### src/rtl/ex_div.sv
// Iterative restoring 32-bit divider for the EX stage: one quotient bit per cycle, result {remainder, quotient}.
// Optional build macro DIV_ZERO_DIVIDEND_EN: a zero dividend takes the one-cycle zero-result path.
`timescale 1ns/1ps
module ex_div #(
  parameter int DATA_W = 32,
  parameter int CNT_W  = 6
) (
  input  logic                  CLK,
  input  logic                  RST,
  input  logic                  DIV_START,
  input  logic                  DIV_SIGNED,
  input  logic [DATA_W-1:0]     DIV_OPDATA1,
  input  logic [DATA_W-1:0]     DIV_OPDATA2,
  input  logic                  DIV_ANNUL,
  output logic [2*DATA_W-1:0]   DIV_RESULT,
  output logic                  DIV_READY,
  output logic                  DIV_BUSY
);

  typedef enum logic [1:0] {FREE, BY_ZERO, ON, END} state_e;

  state_e                state_q;
  logic [CNT_W-1:0]      cnt_q;
  logic [2*DATA_W:0]     work_q;
  logic [2*DATA_W:0]     work_d;
  logic [DATA_W-1:0]     divisor_q;
  logic                  qneg_q;
  logic                  rneg_q;
  logic [2*DATA_W-1:0]   result_q;
  logic                  ready_q;

  logic [2*DATA_W:0]     shifted;
  logic [DATA_W:0]       upper;
  logic [DATA_W+1:0]     diff;
  logic                  take_zero;

  function automatic logic [DATA_W-1:0] mag(input logic [DATA_W-1:0] v, input logic sgn);
    return (sgn && v[DATA_W-1]) ? -v : v;
  endfunction

  function automatic logic [DATA_W-1:0] apply_sign(input logic [DATA_W-1:0] v, input logic neg);
    return neg ? -v : v;
  endfunction

  // Partial remainder lives in work[63:32], quotient bits shift in at work[0].
  always_comb begin
    shifted = work_q << 1;
    upper   = shifted[2*DATA_W:DATA_W];
    diff    = {1'b0, upper} - {2'b0, divisor_q};
    work_d  = shifted;
    if (!diff[DATA_W+1]) begin
      work_d = {diff[DATA_W:0], shifted[DATA_W-1:1], 1'b1};
    end
  end

  always_comb begin
    take_zero = (DIV_OPDATA2 == '0);
`ifdef DIV_ZERO_DIVIDEND_EN
    take_zero = take_zero || (DIV_OPDATA1 == '0);
`else
    take_zero = take_zero;
`endif
  end

  always_ff @(posedge CLK) begin
    if (RST) begin
      state_q   <= FREE;
      cnt_q     <= '0;
      work_q    <= '0;
      divisor_q <= '0;
      qneg_q    <= 1'b0;
      rneg_q    <= 1'b0;
      result_q  <= '0;
      ready_q   <= 1'b0;
    end else begin
      case (state_q)
        FREE: begin
          if (DIV_START && !DIV_ANNUL) begin
            if (take_zero) begin
              state_q <= BY_ZERO;
            end else begin
              state_q   <= ON;
              cnt_q     <= '0;
              divisor_q <= mag(DIV_OPDATA2, DIV_SIGNED);
              work_q    <= {{(DATA_W+1){1'b0}}, mag(DIV_OPDATA1, DIV_SIGNED)};
              qneg_q    <= DIV_SIGNED && (DIV_OPDATA1[DATA_W-1] ^ DIV_OPDATA2[DATA_W-1]);
              rneg_q    <= DIV_SIGNED && DIV_OPDATA1[DATA_W-1];
            end
          end
        end
        BY_ZERO: begin
          if (DIV_ANNUL) begin
            state_q <= FREE;
          end else begin
            state_q  <= END;
            result_q <= '0;
            ready_q  <= 1'b1;
          end
        end
        ON: begin
          if (DIV_ANNUL) begin
            state_q <= FREE;
          end else if (cnt_q != CNT_W'(DATA_W)) begin
            work_q <= work_d;
            cnt_q  <= cnt_q + 1'b1;
          end else begin
            result_q <= {apply_sign(work_q[2*DATA_W-1:DATA_W], rneg_q),
                         apply_sign(work_q[DATA_W-1:0], qneg_q)};
            ready_q  <= 1'b1;
            state_q  <= END;
          end
        end
        END: begin
          if (DIV_ANNUL || !DIV_START) begin
            state_q  <= FREE;
            result_q <= '0;
            ready_q  <= 1'b0;
          end
        end
        default: state_q <= FREE;
      endcase
    end
  end

  assign DIV_RESULT = result_q;
  assign DIV_READY  = ready_q;
  assign DIV_BUSY   = (state_q != FREE);

endmodule

### config.mk
export PLATFORM = asap7
export DESIGN_NAME = ex_div
export DESIGN_NICKNAME = d
export VERILOG_FILES = /design/src/rtl/ex_div.sv
export SDC_FILE = /design/constraint.sdc
export NUM_CORES = 1
export LEC_CHECK = 0
export ABC_AREA = 1
export BUFFER_PORTS_ARGS = -buffer_cell BUFx2_ASAP7_75t_R
export CORE_MARGIN = 1
export CORE_UTILIZATION = 30
export CORNER = TC
export DETAILED_ROUTE_END_ITERATION = 8
export PLACE_DENSITY = 0.52
export SETUP_SLACK_MARGIN = 10.0
export SLEW_MARGIN = 20
export SYNTH_ARGS = -nofsm -noshare
export SYNTH_HDL_FRONTEND = slang
export SYNTH_SLANG_ARGS = --single-unit
### constraint.sdc
# times in ps, capacitances in fF
create_clock -name CLK -period 670 [get_ports CLK]
set_clock_uncertainty 20 [all_clocks]
set_input_delay 134 -clock CLK [delete_from_list [all_inputs] [get_ports CLK]]
set_output_delay 134 -clock CLK [all_outputs]
set_load 2 [all_outputs]
Yosys cells after proc, flatten, opt, wreduce, memory -nomap -nowiden:

Index checks and enable logic that the tools add are counted.

* bits in registers: 171
* bits in latches: 0
* RAM bits: 0
* bits in read-only memories: 0
* input port bits: 69
* output and inout port bits: 66
* memories: 0

* add/sub/neg operators: 6
* multiply operators: 0
* divide/modulo/power cells: 0
* $lt $le $gt $ge: 0
* eq/ne operators: 12
* shifts and indexed selects: 0
* mux-type cells: 32
* bitwise logic cells: 2
* reductions and logical operators: 16

Operators by type and width (count)
* $mux 64: 9
* $pmux 64 s3: 1
* $mux 32: 4
* $neg 32->32: 4
* $pmux 64 s2: 1
* $sub 33x32->34: 1
* $logic_not 32->1: 1
* $mux 6: 4
* $ne 2x2->1 const B: 7
* $mux 2: 6
* $pmux 6 s2: 1
* $reduce_and 5->1: 2
* $pmux 2 s4: 1
* $add 6x1->6 const B: 1
* $ne 6x6->1 const B: 1
* $reduce_and 3->1: 2
* $eq 2x2->1 const B: 2
* $logic_and 1x1->1: 4
* $mux 1: 4
* $reduce_bool 2->1: 2
* $ne 3x3->1 const B: 1
* $pmux 1 s3: 1
* $reduce_bool 3->1: 1
* $eq 2x1->1 const B: 1
* other kinds (5): 6

Longest topological paths before layout:

Gate-level depths: netlist (run 1).

* depth after elaboration: 5
* mapped depth: 14

Worst setup path after synthesis (run 1):

Ideal clock, no wire load.

* path type: input to register
* start: input port DIV_OPDATA2[3]
* end: register work_q[16]
* arrival time: 385.6 ps
* required time: 629.3 ps
* path slack: 243.7 ps
* stages on the path: 10
* path buffers: 2
* cell sequence: OR4x1 > NOR2x2 > NAND3x2 > NOR2x2 > NAND3x2 > OAI21x1 > INVx2 > BUFx3 > BUFx6f > AOI21x1

* cells in the longest elaborated chain, start to end: 3

RTL lines
* start, declared: RTL line 13 `input logic [DATA_W-1:0] DIV_OPDATA2,`
* $logic_not 32->1: RTL line 57 `take_zero = (DIV_OPDATA2 == '0);`
* $ne 2x2->1 (no source line)
* $reduce_and 5->1 (no source line)
* end signal, assigned: RTL line 85 `work_q <= {{(DATA_W+1){1'b0}}, mag(DIV_OPDATA1, DIV_SIGNED)};`
* end signal, assigned: RTL line 104 `work_q <= work_d;`
* end, declared: RTL line 24 `logic [2*DATA_W:0] work_q;`

No other way between the ends.
A chain may end at the register's enable or synchronous reset.

Worst setup path in the final report (run 1):

* start: register state_q[0]
* end: register result_q[56], in the netlist DIV_RESULT[56]

* cells in the longest elaborated chain, start to end: 3
* elaborated cells on any way between the ends: 10

RTL lines
* start, declared: RTL line 22 `state_e state_q;`
* start signal, assigned: RTL line 67 `state_q <= FREE;`
* start signal, assigned: RTL line 80 `state_q <= BY_ZERO;`
* start signal, assigned: RTL line 82 `state_q <= ON;`
* $eq 2x2->1 or $eq 2x1->1 (tied branches): RTL line 76 `case (state_q)`
* $ne 2x2->1 (no source line) or $reduce_bool 3->1 (tied branches)
* $reduce_and 5->1 (no source line)
* end signal, assigned: RTL line 107 `result_q <= {apply_sign(work_q[2*DATA_W-1:DATA_W], rneg_q),`
* end, declared: RTL line 29 `logic [2*DATA_W-1:0] result_q;`

Several ways; a longest one is shown, not always the timed one.

==> results.toml, run 1 <==
[power_and_ir_drop]
p_leak_nw = 215
pwr-share-comb_pct = 55.1
switching_share_pct = 44.8
power_density_mw_per_mm2 = 7780
ir_drop_uv = 3030
switching_power_mw = 0.815
p_int_mw = 1.00
clkPwrFrac_pct = 21.3
pwr-share-seq_pct = 23.6

[clock_tree]
post-cts-setup-buffer-count = 0
numCtsBuffers = 17
ctsHoldBuffers = 0
clock_latency_ps = 84
cts.sinks = 171
cts_tree = "built"
root_buffer = "BUFx8"
cts_resized = 0
clockBufferDepth = 2
path_clk_slew_ps = 15
htree_levels = 4

[synthesis]
syn_nets = 1948
synth.avg_cell_area_sq_um = 0.115
yosysWarnings = 1
ys_top_cells_by_area = "DFFHQNx1, AOI21x1, NAND2x1"
yosysTopAreaCell = "DFFHQNx1"
yosys-top-cells-count = "INVx1, AOI21x1, NAND2x1"
syn_area_sq_um = 216
synth_ff_type = "DFFHQNx1"
yosysMostFrequentCell = "INVx1"
synth_top_area_share_pct = 23.1
ys_seq_elements = 171
ys_seq_area_share_pct = 23.1
synth-async-reset-ratio_pct = 0
synth_cell_types = 46
netlist_instances = 1878

[worst_setup_path]
cp_max_fo = 33
critPathKind = "reg2reg"
startpoint = "state_q[0]$_SDFFE_PP0P_"
critPathRequiredTime_ps = 710
arrival_ps = 526
setup.worst_path.end_class = "flip-flop"
critPathLaunchType = "flip-flop"
reg2reg_from = "state_q[0]$_SDFFE_PP0P_"

[grt]
grt_max_degree = 71
grt.overflow.total = 0
grt_pass1_vias = 14100
grtUsageTotal_pct = 7.89
grt_pass1_wl_mm = 8.12

[sta]
setup_viol = 0
max_clock_freq_mhz = 2050
period_share_pct = 72.7
period_needed_ps = 487
tns_ps = 0
maxSlewHeadroom_pct = 31.3
timing_hold_violations_final = 0
rsz0062_at_grt = "no"
worst_pin_slew_ps = 220
slew_violations = 0

[run_status]
status = "finished, final reports clean"

[layout]
fin_nets = 2029
antennaDiodeCount = 0
area_growth_pct = 8.42
fin_cells = 2218
n_fill_cell = 3502
layout-drive-gt1-share_pct = 26.1

[route]
drtAntennaViolNets = 0
vias = 15500
wl_per_cell_microns = 2.43
finalWirelength_mm = 5.40
drt_iter0_drc = 242
routed_via_density = 6.97
drc = 0
firstDrtPassIters = 4

[floorplan]
die_w_microns = 28.8
io_pins = 135
dieArea_sq_um = 830
rows = 98
start_util_pct = 30.5
die_h_microns = 28.8
core-area_sq_um = 707

[placed_design]
numPlacedInstances = 2184
gp_congestion = 0.583
hpwl_mm = 4.36
io_buffer_count = 134

[min_path]
hp-class = "reg2reg"
worstHoldStart = "cnt_q[3]$_SDFFE_PP0P_"

[job]
drv_cap = 0
==> area by class of cell <==
| class | count | area (sq um) | share of cell area, % |
|---|---|---|---|
| Sequential cell | 171 | 49.9 | 21.3 |
| Timing Repair Buffer | 151 | 12.2 | 5.20 |
| Tap cell | 246 | 7.17 | 3.07 |
| Clock inverter | 9 | 1.60 | 0.686 |
| Multi-Input combinational cell | 1357 | 144 | 61.6 |
| Inverter | 261 | 11.7 | 5.02 |
| Clock buffer | 23 | 7.25 | 3.10 |
==> sequential cells by signal, summed over array words and instances, names as in the netlist <==
signal	count
DIV_RESULT	64
work_q	64
divisor_q	32
cnt_q	6
state_q	2
DIV_READY	1
qneg_q	1
rneg_q	1
==> routing by layer <==
metal  routed length (microns)  global-route usage [%]  share of wire (%)  vias up
M1                           -                       -                  -     6214
M2                        2500                    20.2                 46     8564
M3                        2440                    14.6                 45      593
M4                         309                    2.02                5.7       98
M5                         140                    1.73                2.6        0
M6                           0                       0                  0        0
M7                           0                       0                  0        -
==> stage by stage <==
step | hold slack [ps] | area (sq um) | setup slack (ps) | total power [mW] | util (%)
after global placement | 43.7 | 224 | 156 | 1.43 | 31.7
final | 45.0 | 234 | 183 | 1.82 | 33.1
after floorplan | 40.4 | 216 | 244 | 1.36 | -
after detailed placement | 43.7 | 224 | 157 | 1.44 | 31.7
after CTS | 44.9 | 233 | 181 | 1.82 | 32.9
after global routing | 47.8 | 234 | 161 | 1.89 | 33.1
==> cells in the final DEF, fill, tap and decap left out, types with 4 or more instances in the layout <==
| cell type | count |
|---|---|
| AND2x2 | 112 |
| AND2x4 | 7 |
| AND3x1 | 42 |
| AND4x1 | 9 |
| AO21x1 | 168 |
| AO22x1 | 6 |
| AOI21x1 | 236 |
| BUFx16f | 16 |
| BUFx2 | 134 |
| BUFx24 | 6 |
| BUFx3 | 12 |
| DFFHQNx1 | 171 |
| INVx1 | 246 |
| INVx2 | 13 |
| NAND2x1 | 204 |
| NAND2x2 | 7 |
| NAND3x1 | 21 |
| NOR2x1 | 159 |
| NOR2x2 | 4 |
| NOR3x1 | 9 |
| OA21x2 | 63 |
| OAI21x1 | 138 |
| OAI22x1 | 4 |
| OR2x2 | 11 |
| OR3x1 | 24 |
| OR4x1 | 4 |
| XNOR2x1 | 10 |
| XNOR2x2 | 38 |
| XOR2x2 | 62 |
==> power groups by stage <==
stage	clock network, mW	registers, mW	logic, mW
final	0.387	0.430	1.00
after global placement	0	0.438	0.996
after detailed placement	0	0.439	1.00
after global routing	0.402	0.433	1.05
after floorplan	0	0.417	0.948
after CTS	0.392	0.429	1.00
==> worst paths after layout <==
kind,end,slack (ps),cells after the start
worst max-delay path,DIV_RESULT[56]$_SDFFE_PP0P_,183,10
worst min-delay path,cnt_q[3]$_SDFFE_PP0P_,45,1
worst max register to register,DIV_RESULT[56]$_SDFFE_PP0P_,183,10
worst min register to register,cnt_q[3]$_SDFFE_PP0P_,45,1
==> critical path, stage by stage, from the launching register on <==
cell and delay [ps]:
DFFHQNx1 65, INVx1 27, NOR2x2 47, INVx1 33
NOR2x1 28, AOI21x1 43, NAND2x2 17, INVx2 88
OAI21x1 29, AO21x1 30, AOI21x1 12
==> cell families after synthesis <==
family          Yosys count  synth area share [%]
fa+ha+maj                 2                 0.156
buf+inv                 350                  10.1
simple gates            619                  26.9
xor+xnor                110                  8.25
flops                   171                  23.1
compound gates          626                  31.4
No activity file was read; power rests on OpenSTA's default activity.
==> run 2, diff against run 1 <==
PLACE_DENSITY = 0.53   (was 0.52)
clock period = 410 ps   (was 670 ps; I/O delays follow)
==> results.toml, run 2 (same netlist as run 1, synthesis figures left out) <==
[layout]
antennaDiodeCount = 0
final_common_cell = "INVx1"
fin_area_sq_um = 243
area_growth_pct = 12.8
fin_cells = 2330
fin_nets = 2143
most-common-layout-cells = "INVx1, AOI21x1, NAND2x1"
layout-drive-gt1-share_pct = 30.3

[min_path]
worstHoldStart = "DIV_OPDATA2[29]"
hp-class = "in2reg"
hold_depth = 3
min_to = "divisor_q[29]$_SDFFE_PP0P_"

[floorplan]
start_util_pct = 30.5
die_h_microns = 28.8
rows = 98
dieArea_sq_um = 830
io_pins = 135
core-area_sq_um = 707
die_w_microns = 28.8

[worst_setup_path]
cp_max_fo = 10
reg2reg_from = "divisor_q[29]$_SDFFE_PP0P_"
arrival_ps = 434
critPathLaunchType = "flip-flop"
r2r_end = "work_q[46]$_SDFFE_PP0P_"
critPathRequiredTime_ps = 448
critPathKind = "reg2reg"
setup.worst_path.end_class = "flip-flop"
r2r_cells = 13
rrSetupSlack_ps = 15

[sta]
slew_violations = 0
worst_pin_slew_ps = 244
period_share_pct = 96.5
period_needed_ps = 395
tns_ps = 0
rsz0062_at_grt = "yes"
maxSlewHeadroom_pct = 23.8
timing_hold_violations_final = 0
setup_viol = 0
max_clock_freq_mhz = 2530

[route]
routed_via_density = 6.90
wl_per_cell_microns = 2.40
drt_iter0_drc = 164
drtAntennaViolNets = 0
firstDrtPassIters = 4
drc = 0
finalWirelength_mm = 5.60
vias = 16100

[grt]
grtUsageTotal_pct = 8.16
grt_max_degree = 85
grt_pass1_vias = 14600
grt.overflow.total = 0
grt_pass1_wl_mm = 8.39

[placed_design]
numPlacedInstances = 2273
gp_congestion = 0.591
post_dp_cell_area_sq_um = 233
io_buffer_count = 134
hpwl_mm = 4.60

[run_status]
status = "finished, final reports clean"

[clock_tree]
root_buffer = "BUFx8"
cts_tree = "built"
path_clk_slew_ps = 14
numCtsBuffers = 17
clock_latency_ps = 91
cts.sinks = 171
clockBufferDepth = 2
htree_levels = 4

[job]
drv_cap = 0

[power_and_ir_drop]
p_leak_nw = 235
power_density_mw_per_mm2 = 12600
p_total_mw = 3.06
ir_drop_uv = 6340
run 2: cell count changes in the layout (fill, tap and decap cells not counted), moves of 2 or more:
cell / previous run / this run
BUFx3: 12 / 102
BUFx6f: 3 / 19
BUFx2: 134 / 140
BUFx24: 6 / 0
BUFx12f: 0 / 4
AND2x2: 112 / 110
AND2x4: 7 / 9
BUFx4f: 1 / 3
INVx3: 3 / 5
run 2: layer usage:
layer	part of all wire (%)	vias to the layer above	track usage, %	routed length (microns)
M4	6.7	113	2.42	376
M5	2.1	0	1.68	118
M7	0	-	0	0
M3	46	604	15.5	2590
M6	0	0	0	0
M2	45	8922	20.2	2510
M1	-	6440	-	-
run 2: where the power goes:
part	switching (mW)	internal (mW)	leakage, nW	total (mW)
Sequential	0.0781	0.606	37.9	0.684
Combinational	1.06	0.779	187	1.84
Clock	0.219	0.310	9.99	0.529
run 2: area by class of cell:
type,instances,area (sq um)
clock inverter,8,1.14
timing repair buffer,265,23.0
sequential,171,49.9
fill,3542,464
multi-input combinational,1357,144
clock buffer,22,5.89
inverter,261,11.8
tap,246,7.17
run 2: through the flow:
stage	hold slack [ps]	utilization (%)	setup WS, ps
final	7.84	34.4	14.5
after global routing	0.615	34.4	8.10
after CTS	0.550	33.9	15.8
after floorplan	40.4	-	35.7
after detailed placement	45.0	32.9	18.5
after global placement	44.1	32.9	20.8
run 2: timing repair:
item,CTS,global route
setup endpoints to repair,0,32
hold buffers,1,3
hold endpoints to repair,1,3
resized for setup,0,13
setup buffers,0,21
run 2: how the worst max path moves through the flow:
stage                               start                    endpoint  slack [ps]  cells past startpoint
3_5_place_dp               DIV_OPDATA2[2]  divisor_q[23]$_SDFFE_PP0P_          18                     11
4_1_cts        divisor_q[29]$_SDFFE_PP0P_     work_q[35]$_SDFFE_PP0P_          16                     13
6_report       divisor_q[29]$_SDFFE_PP0P_     work_q[46]$_SDFFE_PP0P_          15                     13
5_1_grt        divisor_q[15]$_SDFFE_PP0P_     work_q[46]$_SDFFE_PP0P_           8                     14
2_1_floorplan              DIV_OPDATA2[3]     work_q[16]$_SDFFE_PP0P_          36                     10
3_3_place_gp               DIV_OPDATA2[2]  divisor_q[23]$_SDFFE_PP0P_          21                     11
run 2: critical path, cell delays in order (launching register included):
cell	delay [ps]
DFFHQNx1	69
XNOR2x1	34
AND2x4	28
AND3x2	35
NAND2x2	13
INVx2	9
NAND2x1	10
NAND2x1	17
AOI21x1	17
BUFx6f	29
BUFx12f	25
AOI21x1	15
OAI21x1	18
AOI21x1	13
==> run 3, diff against run 2 <==
CORE_ASPECT_RATIO = 0.7   (was not set)
==> results.toml, run 3 (same netlist as run 1, synthesis figures left out) <==
[power_and_ir_drop]
ir_drop_uv = 5030
power_density_mw_per_mm2 = 12700
p_leak_nw = 236

[layout]
fin_area_sq_um = 243
antennaDiodeCount = 0
most-common-layout-cells = "INVx1, AOI21x1, NAND2x1"
area_growth_pct = 12.7
final_common_cell = "INVx1"
fin_nets = 2142
fin_util_pct = 34.3
layout-drive-gt1-share_pct = 30.3

[sta]
max_clock_freq_mhz = 2480
maxSlewHeadroom_pct = 35.5
tns_ps = 0
setup_viol = 0
fin_hold_ws_ps = 12.4
period_share_pct = 98.5
rsz0062_at_grt = "yes"
period_needed_ps = 404
worst_pin_slew_ps = 207
timing.final.ws_setup_ps = 6.07
timing_hold_violations_final = 0
slew_violations = 0

[floorplan]
core-area_sq_um = 708
die_w_microns = 34.0
die_h_microns = 24.4
start_util_pct = 30.5
dieArea_sq_um = 832
io_pins = 135
rows = 82

[placed_design]
hpwl_mm = 4.76
io_buffer_count = 134
post_dp_cell_area_sq_um = 232
gp_congestion = 0.622
pre_cts_slack_ps = -12.5

[grt]
grt.overflow.total = 0
grt_max_degree = 93
grtUsageTotal_pct = 8.27
grt_pass1_vias = 14100
grt_pass1_wl_mm = 8.41

[route]
drtAntennaViolNets = 0
drc = 0
drt_iter0_drc = 221
routed_via_density = 7.15
wl_per_cell_microns = 2.52
firstDrtPassIters = 4
vias = 16400
finalWirelength_mm = 5.78

[worst_setup_path]
cp_max_fo = 5
startpoint = "work_q[49]$_SDFFE_PP0P_"
arrival_ps = 447
critPathKind = "reg2reg"
critPathRequiredTime_ps = 453
rrSetupSlack_ps = 6
r2r_cells = 12
r2r_end = "work_q[32]$_SDFFE_PP0P_"
endpoint = "work_q[32]$_SDFFE_PP0P_"
critPathLaunchType = "flip-flop"
setup.worst_path.end_class = "flip-flop"
reg2reg_from = "work_q[49]$_SDFFE_PP0P_"

[clock_tree]
clock_latency_ps = 86
path_clk_slew_ps = 17
cts.sinks = 171
numCtsBuffers = 17
clockBufferDepth = 2
htree_levels = 4
cts_tree = "built"
root_buffer = "BUFx8"

[min_path]
hp-class = "in2reg"
hold_depth = 3

[run_status]
status = "finished, final reports clean"

[job]
drv_cap = 0
==> run 3: worst min path at each step <==
stage	end	start	slack, ps
2_1_floorplan	cnt_q[3]$_SDFFE_PP0P_	cnt_q[3]$_SDFFE_PP0P_	40
3_3_place_gp	cnt_q[3]$_SDFFE_PP0P_	cnt_q[3]$_SDFFE_PP0P_	43
3_5_place_dp	cnt_q[3]$_SDFFE_PP0P_	cnt_q[3]$_SDFFE_PP0P_	43
4_1_cts	divisor_q[9]$_SDFFE_PP0P_	DIV_OPDATA2[9]	3
5_1_grt	divisor_q[0]$_SDFFE_PP0P_	DIV_OPDATA2[0]	8
6_report	divisor_q[0]$_SDFFE_PP0P_	DIV_OPDATA2[0]	12
==> run 3: layer usage <==
| layer | track usage, % | wire length, microns | vias up |
|---|---|---|---|
| M1 | - | - | 6441 |
| M6 | 0 | 0 | 0 |
| M3 | 11.9 | 2060 | 952 |
| M2 | 23.7 | 2830 | 8892 |
| M5 | 1.37 | 125 | 0 |
| M4 | 3.98 | 777 | 107 |
| M7 | 0 | 0 | - |
==> run 3: cell type report <==
| type | count | area [sq um] |
|---|---|---|
| fill | 3476 | 465 |
| multi-input combinational | 1357 | 144 |
| sequential | 171 | 49.9 |
| timing repair buffer | 264 | 22.8 |
| inverter | 261 | 11.7 |
| tap | 206 | 6.01 |
| clock buffer | 18 | 5.51 |
| clock inverter | 14 | 2.73 |
==> run 3: worst max-delay path: stages (launching register included) <==
cell and delay (ps):
DFFHQNx1 65, BUFx6f 26, XNOR2x2 43, AO21x2 33, AOI21x1 21, OAI21x1 18
NAND2x1 16, NAND2x1 14, AOI21x1 33, BUFx2 41, AND2x4 24, OAI21x1 10
AOI21x1 13
==> run 3: through the flow <==
step                total power, mW  cells
finish                         3.09   2291
floorplan                      2.23   1878
detailed placement             2.47   2233
CTS                            3.03   2269
global route                   3.20   2291
global placement               2.46   2233
==> run 3: timing repair <==
action | CTS | global route
setup buffers | 1 | 19
pin swaps | 0 | 4
setup endpoints to repair | 6 | 35
endpoints found under the hold margin | 3 | 0
gates resized for setup | 0 | 12
gates cloned | 0 | 2
hold buffers | 3 | 0
==> run 3: power by group <==
group	total, mW	internal (mW)	switching (mW)
Combinational	1.84	0.754	1.08
Sequential	0.681	0.604	0.0764
Clock	0.570	0.313	0.256
Total	3.09	1.67	1.41
